`config.mk`:
```
export PLATFORM = ihp-sg13g2
export DESIGN_NAME = centroid_moment_accum
export DESIGN_NICKNAME = d
export VERILOG_FILES = /design/src/rtl/centroid_moment_accum.sv
export SDC_FILE = /design/constraint.sdc
export NUM_CORES = 1
export LEC_CHECK = 0
export BUFFER_PORTS_ARGS = -buffer_cell sg13g2_buf_1
export CORE_AREA = 35 35 225 228
export CTS_CLUSTER_DIAMETER = 80
export DETAILED_ROUTE_END_ITERATION = 8
export DIE_AREA = 0 0 260 263
export GPL_ROUTABILITY_DRIVEN = 0
export HOLD_SLACK_MARGIN = 0.05
export MAX_ROUTING_LAYER = Metal4
export PLACE_DENSITY = 0.67
export SLEW_MARGIN = 20
export SYNTH_ARGS = -nofsm -noshare
export SYNTH_HDL_FRONTEND = slang
export SYNTH_SLANG_ARGS = --single-unit
```
`constraint.sdc`:
```
create_clock -name clk -period 4.2 [get_ports clk]
set_clock_uncertainty 0.2 [all_clocks]
set_input_delay 0.84 -clock clk [delete_from_list [all_inputs] [get_ports clk]]
set_output_delay 0.84 -clock clk [all_outputs]
set_load 0.05 [all_outputs]
```
`src/rtl/centroid_moment_accum.sv`:
```
// centroid_moment_accum: first-order patch moment (m01) for the ORB orientation path.
// Accepts one unsigned row sum per valid cycle over a ROWS-row patch, weights each
// row by its signed offset from the patch centre and accumulates the result.
// Optional feature macro CENTROID_M00_EN also builds the zeroth-moment (m00) accumulator;
// without it m00 is tied to zero and m01/out_valid timing is identical.
module centroid_moment_accum #(
  parameter int ROWS   = 37,
  parameter int BW_IN  = 14,
  parameter int BW_OUT = 22,
  parameter int BW_M00 = 19
) (
  input  logic                     clk,
  input  logic                     rst,
  input  logic                     ena,
  input  logic                     in_valid,
  input  logic                     in_sof,
  input  logic [BW_IN-1:0]         row_sum,
  output logic                     out_valid,
  output logic signed [BW_OUT-1:0] m01,
  output logic [BW_M00-1:0]        m00,
  output logic                     sof_err
);

  // Row index and offset are 6 bits wide: 0..36 and -18..+18 respectively.
  localparam int             CW       = 6;
  localparam logic [CW-1:0]  LAST_IDX = CW'(ROWS - 1);
  localparam logic [CW-1:0]  HALF_IDX = CW'((ROWS - 1) / 2);

  typedef enum logic [0:0] {
    IDLE  = 1'b0,
    ACCUM = 1'b1
  } state_t;

  state_t         state;
  logic [CW-1:0]  cnt;

  logic           take_row;
  logic           row_first;
  logic           row_last;
  logic [CW-1:0]  row_idx;

  logic [CW-1:0]             off_u;
  logic signed [BW_OUT-1:0]  off_ext;
  logic signed [BW_OUT-1:0]  rs_ext;
  logic signed [BW_OUT-1:0]  prod_c;

  logic                      s1_valid;
  logic                      s1_first;
  logic                      s1_last;
  logic signed [BW_OUT-1:0]  s1_prod;

  logic signed [BW_OUT-1:0]  acc;
  logic signed [BW_OUT-1:0]  acc_next;

  // Decide whether this cycle's row belongs to a patch, and which row it is.
  // A sof row always restarts the patch at row 0, whatever state we are in.
  always_comb begin
    take_row  = 1'b0;
    row_first = 1'b0;
    row_last  = 1'b0;
    row_idx   = '0;
    if (in_valid) begin
      if (in_sof) begin
        take_row  = 1'b1;
        row_first = 1'b1;
        row_idx   = '0;
      end else if (state == ACCUM) begin
        take_row  = 1'b1;
        row_idx   = cnt;
        row_last  = (cnt == LAST_IDX);
      end
    end
  end

  // Signed row weight times the row sum, both extended to the accumulator width.
  always_comb begin
    off_u   = row_idx - HALF_IDX;
    off_ext = {{(BW_OUT - CW){off_u[CW-1]}}, off_u};
    rs_ext  = {{(BW_OUT - BW_IN){1'b0}}, row_sum};
    prod_c  = rs_ext * off_ext;
  end

  // Patch framing FSM: tracks the row counter and flags a sof that cuts a patch short.
  always_ff @(posedge clk) begin
    if (rst) begin
      state   <= IDLE;
      cnt     <= '0;
      sof_err <= 1'b0;
    end else if (ena) begin
      sof_err <= in_valid & in_sof & (state == ACCUM);
      if (take_row) begin
        if (row_last) begin
          state <= IDLE;
          cnt   <= '0;
        end else begin
          state <= ACCUM;
          cnt   <= row_idx + CW'(1);
        end
      end
    end
  end

  // Stage 1: register the weighted row together with its first/last tags.
  always_ff @(posedge clk) begin
    if (rst) begin
      s1_valid <= 1'b0;
      s1_first <= 1'b0;
      s1_last  <= 1'b0;
      s1_prod  <= '0;
    end else if (ena) begin
      s1_valid <= take_row;
      s1_first <= row_first;
      s1_last  <= row_last;
      s1_prod  <= prod_c;
    end
  end

  // A first-tagged row overwrites the accumulator so no earlier patch can leak in.
  always_comb begin
    acc_next = s1_first ? s1_prod : (acc + s1_prod);
  end

  // Stage 2: accumulate m01 and publish it with a one-cycle pulse on the last row.
  always_ff @(posedge clk) begin
    if (rst) begin
      acc       <= '0;
      m01       <= '0;
      out_valid <= 1'b0;
    end else if (ena) begin
      out_valid <= s1_valid & s1_last;
      if (s1_valid) begin
        acc <= acc_next;
        if (s1_last) begin
          m01 <= acc_next;
        end
      end
    end
  end

`ifdef CENTROID_M00_EN
  logic [BW_IN-1:0]  s1_row;
  logic [BW_M00-1:0] acc0;
  logic [BW_M00-1:0] row_ext;
  logic [BW_M00-1:0] acc0_next;

  // Zeroth moment follows the same first/last tagging as m01.
  always_comb begin
    row_ext   = {{(BW_M00 - BW_IN){1'b0}}, s1_row};
    acc0_next = s1_first ? row_ext : (acc0 + row_ext);
  end

  // Stage 1 copy of the raw row sum for the m00 path.
  always_ff @(posedge clk) begin
    if (rst) begin
      s1_row <= '0;
    end else if (ena) begin
      s1_row <= row_sum;
    end
  end

  // Stage 2 m00 accumulator and output register.
  always_ff @(posedge clk) begin
    if (rst) begin
      acc0 <= '0;
      m00  <= '0;
    end else if (ena) begin
      if (s1_valid) begin
        acc0 <= acc0_next;
        if (s1_last) begin
          m00 <= acc0_next;
        end
      end
    end
  end
`else
  assign m00 = '0;
`endif

endmodule

```
==> results.yml, run 1 <==
floorplanning:
  fp.coreArea_um2: 35800
  dieArea_um2: 68400
  die_y_um: 263
  initial_core_util_pct: 44.6
  ios: 62
  n_tap_cell: 0
  rows: 50
  die_w_um: 260
run_status:
  status: "finished with violations"
  violations: "max-fanout violations"
detailed_routing:
  num_vias: 9015
  wl_metal2_mm: 17.0
  wl_metal3_mm: 14.9
  dr.pass1.iters: 4
  wl_per_cell_um: 21.9
  wirelength_mm: 32.7
  ant_nets: 0
  dr.first_iter.drc_count: 430
  drc_errors: 0
  vias_per_cell: 6.03
  wl_metal4_um: 867
synthesis:
  synth_cells: 1365
  synth_area_um2: 16000
  synthFlopType: "dfrbpq_1"
  yosysSeqAreaShare_pct: 23.3
  ys_ff_latch: 76
  yosys_warnings: 1
  yosysUniqueCellTypes: 36
  avgSynthCellArea_um2: 11.7
placed_design:
  dp_hpwl_mm: 26.8
  portBuffers: 42
  pre_cts_slack_ps: -21.9
  place_inst: 1470
sta:
  finalCriticalPeriod_ps: 3920
  hold_violations: 0
  finalCritPeriodShare_pct: 93.4
  drv_slew: 0
  relSlewSlack_pct: 76.0
  worst_slew_pin_slew_ps: 602
  setup_slack_ps: 279
  fmax_ghz: 0.255
  setup_viol: 0
  drv_fanout: 1
  rsz0062_at_grt: "false"
cts:
  cts_buffers: 17
  clock-sinks: 76
  clock_latency_ps: 300
  cts_tree: "built"
  ctsHtreeMaxLevel: 4
  cts-root-buf: "buf_8"
  clock_path_buffers: 2
  cts_hold_buf: 0
  clk_pin_slew_worst_paths_ps: 30
worst_setup_path:
  rr_endpoint: "s1_prod[17]"
  end_kind: "flip-flop"
  cp.depth: 21
  cp_max_fo: 8
  crit_path_max_incr_delay_ps: 230
  arrival_ps: 3870
  crit_path_start_kind: "input port"
  startpoint: "in_valid"
  rr_startpoint: "cnt[2]"
  worstPathCellList: "buf_1 -> and2_2 -> and2_1 -> buf_2 -> nand3_1 -> a221oi_1 -> buf_1 -> mux2_1 -> and3_1 -> nor3_1 -> nand3_1 -> and3_1 -> nor3_1 -> o21ai_1 -> o21ai_1 -> nor2b_1 -> a221oi_1 -> buf_1 -> a21oi_2 -> o21ai_1 -> a221oi_1"
  rr_worst_depth: 22
  path_class: "in2reg"
  path_delay_family: "simple AND/OR/NAND/NOR gates"
  required_ps: 4150
  slowest_stage: "a221oi_1"
  worst-r2r-setup-slack_ps: 420
  critPathBufInv: 4
hold_path:
  hp-class: "reg2reg"
  hold_end: "m01[19]"
  min_from: "m01[19]"
  hold_depth: 2
grt:
  antenna_found_initial: 0
  overflow: 0
  grt_pass1_wl_mm: 52.9
  grt_max_degree: 17
  grt_pass1_vias: 8733
  track_usage_pct: 8.56
power_and_ir_drop:
  peakVddDrop_v: 0.00393
  power_leakage_nw: 1210
  powerDensity_nw_per_um2: 151
final_layout:
  num_antenna_cells: 0
  drive_gt1_share_pct: 2.14
  syn_to_final_growth_pct: 9.62
  nets: 1513
  stdcell_count: 1496
job:
  max_cap_violations: 0
[tightest hold or removal path: cells and delay by family, from the launching register on]
kind            cells  cell delay (ps)
flops               1              170
compound gates      1               50
simple gates        1               30
[repair_timing]
action,4_1_cts,5_1_grt
resized for setup,0,1
setup buffers,0,5
setup endpoints to repair,0,5
[Yosys cell counts, types with 5 or more instances]
library cell	n	share of area, %
buf_1	128	5.8
a21o_1	27	2.1
dfrbpq_1	76	23
mux2_1	8	0.91
a22oi_1	18	1.2
nand3b_1	5	0.40
and2_1	45	2.6
or4_1	8	0.73
nor4_1	23	1.6
nor2b_1	26	1.5
or3_1	12	0.95
xnor2_1	102	9.3
inv_1	32	1.1
nor2_1	205	9.3
o21ai_1	126	7.2
and3_1	12	0.95
buf_4	5	0.45
and4_1	5	0.45
or2_1	28	1.6
a221oi_1	30	2.7
nand2b_1	34	1.9
nand3_1	34	1.9
nand2_1	114	5.2
nor3_1	64	3.6
nand4_1	18	1.2
a21oi_1	115	6.5
buf_2	10	0.57
xor2_1	47	4.3
[worst max-delay path by stage]
stage                   to
6_report       s1_prod[17]
5_1_grt        s1_prod[17]
4_1_cts        s1_prod[17]
3_5_place_dp   s1_prod[17]
3_3_place_gp   s1_prod[15]
2_1_floorplan  s1_prod[18]
[registers in the layout, indices dropped and copies added (netlist names)]
| register | count |
|---|---|
| acc | 22 |
| m01 | 22 |
| s1_last | 1 |
| s1_valid | 1 |
| sof_err | 1 |
| cnt | 6 |
| s1_first | 1 |
| s1_prod | 20 |
| out_valid | 1 |
| state | 1 |
[cell type report]
| type | count | area, um^2 |
|---|---|---|
| inverters | 33 | 181 |
| flip-flops and latches | 76 | 3720 |
| repair buffers | 161 | 1200 |
| tie cells | 95 | 689 |
| clock inverters | 4 | 21.8 |
| fillers | 2226 | 18300 |
| clock buffers | 17 | 749 |
| multi-input cells | 1110 | 10900 |
[stage by stage]
| step | total power [W] | hold slack [ps] | utilization (%) | setup TNS [ps] | cell area (um^2) |
|---|---|---|---|---|---|
| final | 0.00264 | 92.9 | 48.9 | 0 | 17500 |
| after global routing | 0.00278 | 106 | 48.9 | 0 | 17500 |
| after CTS | 0.00265 | 96.0 | 48.8 | 0 | 17500 |
| after detailed placement | 0.00182 | 88.6 | 46.6 | -21.9 | 16700 |
| after global placement | 0.00180 | 80.6 | 46.6 | 0 | 16700 |
| after floorplan | 0.00170 | 92.5 | - | 0 | 16600 |
[power by group]
group	internal, W	switching [W]	total (W)
Sequential	0.00105	0.0000405	0.00109
Clock	0.000572	0.000246	0.000819
Combinational	0.000307	0.000423	0.000730
[cells in the final DEF, fill, tap and decap left out, types with 26 or more instances in the layout]
cell      Yosys  layout
nand3_1      34      34
inv_1        32      36
xnor2_1     102     102
nor2_1      205     205
dfrbpq_1     76      76
nor3_1       64      64
and2_1       45      44
a221oi_1     30      30
tiehi         1      76
xor2_1       47      47
o21ai_1     126     126
nand2b_1     34      34
nor2b_1      26      26
nand2_1     114     114
buf_1       128     152
or2_1        28      28
a21oi_1     115     115
a21o_1       27      27
[kinds of logic (layout without fill, tap and decap cells)]
group | count (synthesis) | count (layout) | synth area share [%]
compound gates | 317 | 317 | 19.9
xor+xnor | 149 | 149 | 13.5
buf+inv | 177 | 215 | 8.12
simple gates | 636 | 636 | 34.1
flops | 76 | 76 | 23.3
mux | 8 | 8 | 0.909
other cells | 2 | 95 | 0.0909
[metal layers]
metal	track usage (%)	up-vias	share of wire (%)
Metal5	-	-	0
Metal3	10.1	190	45
Metal4	0.0187	0	2.7
Metal2	15.1	3995	52
Metal1	-	4830	-
No activity file was read; power rests on OpenSTA's default activity.
==> inputs of run 2 (changes only) <==
==> constraint.sdc (replaced) <==
create_clock -name clk -period 4.2 [get_ports clk]
set_clock_uncertainty 0.2 [all_clocks]
set_input_delay 0.21 -clock clk [delete_from_list [all_inputs] [get_ports clk]]
set_output_delay 0.21 -clock clk [all_outputs]
set_load 0.05 [all_outputs]
==> run 2 against run 1 <==
Compared with the run above: the flow still finishes with violations (max-fanout violations); sequential share of layout area grew 0.097 points; flip-flop and latch count is the same; wire length shrank 0.57%; non-clock buffer count shrank 13; cell count shrank 0.87%; maximum frequency grew 2.5%; final area shrank 0.46%; clock-buffer cell count is the same; sequential power is essentially flat; combinational power grew 1%; register-to-register slack lost 40 ps; critical endpoint unchanged; largest cell class unchanged.
==> results.yml, run 2 (same netlist as run 1, synthesis figures left out) <==
cts:
  cts_tree: "built"
  clock_latency_ps: 310
  ctsHtreeMaxLevel: 4
  clk_pin_slew_worst_paths_ps: 30
  cts-root-buf: "buf_8"
  clock_path_buffers: 2
  cts_buffers: 17
  clock-sinks: 76
floorplanning:
  die_y_um: 263
  rows: 50
  dieArea_um2: 68400
  n_tap_cell: 0
  fp.coreArea_um2: 35800
  initial_core_util_pct: 44.6
  ios: 62
  die_w_um: 260
power_and_ir_drop:
  powerDensity_nw_per_um2: 152
  p_comb_share_pct: 28.0
  clkPwrFrac_pct: 30.9
  power_leakage_nw: 1210
  p_int_w: 0.00193
  swShare_pct: 26.9
  seqPwrFrac_pct: 41.1
  p_sw_w: 0.000711
  peakVddDrop_v: 0.00432
grt:
  grt_pass1_wl_mm: 52.4
  overflow: 0
  use_metal4_pct: 0
  track_usage_pct: 8.51
  grtUsagemetal3_pct: 9.97
  grt-busiest-layer: "Metal2"
  grt_max_degree: 17
  grtUsagemetal2_pct: 15.2
  antenna_found_initial: 0
  grt_pass1_vias: 8851
worst_setup_path:
  crit_path_start_kind: "flip-flop"
  required_ps: 4150
  startpoint: "cnt[1]"
  rr_endpoint: "s1_prod[17]"
  rr_worst_depth: 19
  crit_end: "s1_prod[17]"
  rr_startpoint: "cnt[1]"
  worst-r2r-setup-slack_ps: 380
  cp_max_fo: 8
  arrival_ps: 3780
  end_kind: "flip-flop"
  path_class: "reg2reg"
detailed_routing:
  drc_errors: 0
  dr.pass1.iters: 4
  num_vias: 9032
  wl_per_cell_um: 21.9
  ant_nets: 0
  dr.first_iter.drc_count: 418
  vias_per_cell: 6.09
  wirelength_mm: 32.5
final_layout:
  num_antenna_cells: 0
  layout_commonest_cell: "nor2_1"
  fin_area_um2: 17400
  drive_gt1_share_pct: 1.89
  utilization_pct: 48.6
  top_regs: "acc x22, m01 x22, s1_prod x20"
  syn_to_final_growth_pct: 9.12
  nets: 1500
  final_cell_mix: "205 x nor2_1, 138 x buf_1, 126 x o21ai_1, 115 x a21oi_1, 114 x nand2_1"
  fillers: 2231
placed_design:
  placed_area_um2: 16500
  dp_hpwl_mm: 26.2
  portBuffers: 42
sta:
  hold_violations: 0
  setup_viol: 0
  whs_ps: 92.3
  fmax_ghz: 0.261
  drv_fanout: 1
  finalCritPeriodShare_pct: 91.1
  relSlewSlack_pct: 77.1
  drv_slew: 0
  worst_slew_pin_slew_ps: 575
  finalCriticalPeriod_ps: 3820
run_status:
  violations: "max-fanout violations"
  status: "finished with violations"
hold_path:
  hp-class: "reg2reg"
job:
  max_cap_violations: 0
[run 2: final cells by class]
cell class                      count  area [um^2]  share of cell area, %
Clock inverter                      4         21.8                  0.125
Timing Repair Buffer              148         1130                   6.46
Multi-Input combinational cell   1110        10900                   62.8
Inverter                           33          181                   1.04
Clock buffer                       17          749                   4.30
Tie cell                           95          689                   3.96
Sequential cell                    76         3720                   21.4
[run 2: worst max-delay path, stage by stage (launching register included)]
cell and delay [ps]:
dfrbpq_1 230, buf_1 170, nor3_2 220, xnor2_1 320
nand3_1 220, xor2_1 170, xnor2_1 150, a221oi_1 250
xnor2_1 190, xor2_1 160, nor2_1 50, a221oi_1 220
a21oi_1 110, a221oi_1 160, a221oi_1 150, a221oi_1 230
buf_2 150, and2_1 100, o21ai_1 60, a221oi_1 130
[run 2: stage by stage]
| step | worst slack [ps] | cells | power (W) | setup TNS, ps |
|---|---|---|---|---|
| 2_1_floorplan | 1010 | 1458 | 0.00170 | 0 |
| 3_3_place_gp | 349 | 1443 | 0.00180 | 0 |
| 3_5_place_dp | 258 | 1443 | 0.00181 | 0 |
| 4_1_cts | 241 | 1468 | 0.00264 | 0 |
| 5_1_grt | -21.5 | 1483 | 0.00279 | -72.0 |
| 6_report | 375 | 1483 | 0.00264 | 0 |
[run 2: how the worst min path moves through the flow]
stage                     slack (ps)  endpoint  cells past startpoint      from
after global placement            80   m01[20]                      2   m01[20]
after floorplan                   90  s1_valid                      2  s1_valid
final                             90   m01[19]                      2   m01[19]
after detailed placement          90   m01[19]                      2   m01[19]
after global routing             110    acc[2]                      4       ena
after CTS                        100   m01[19]                      2   m01[19]
[run 2: repair_timing]
action                     CTS  global route
resized for setup            0             1
hold buffers                 4             0
setup buffers                0            15
hold endpoints to repair     7             0
setup endpoints to repair    0             6
[run 2: power groups by stage]
stage | logic, W | clock network [W] | registers [W]
global route | 0.000831 | 0.000870 | 0.00109
floorplan | 0.000626 | 0 | 0.00107
global placement | 0.000705 | 0 | 0.00109
CTS | 0.000721 | 0.000836 | 0.00109
detailed placement | 0.000716 | 0 | 0.00110
finish | 0.000739 | 0.000817 | 0.00109
[run 2: per-layer routing]
| metal | wire length, um | part of all wire [%] |
|---|---|---|
| Metal2 | 16900 | 52 |
| Metal3 | 14600 | 45 |
| Metal4 | 976 | 3.0 |
| Metal5 | 0 | 0 |
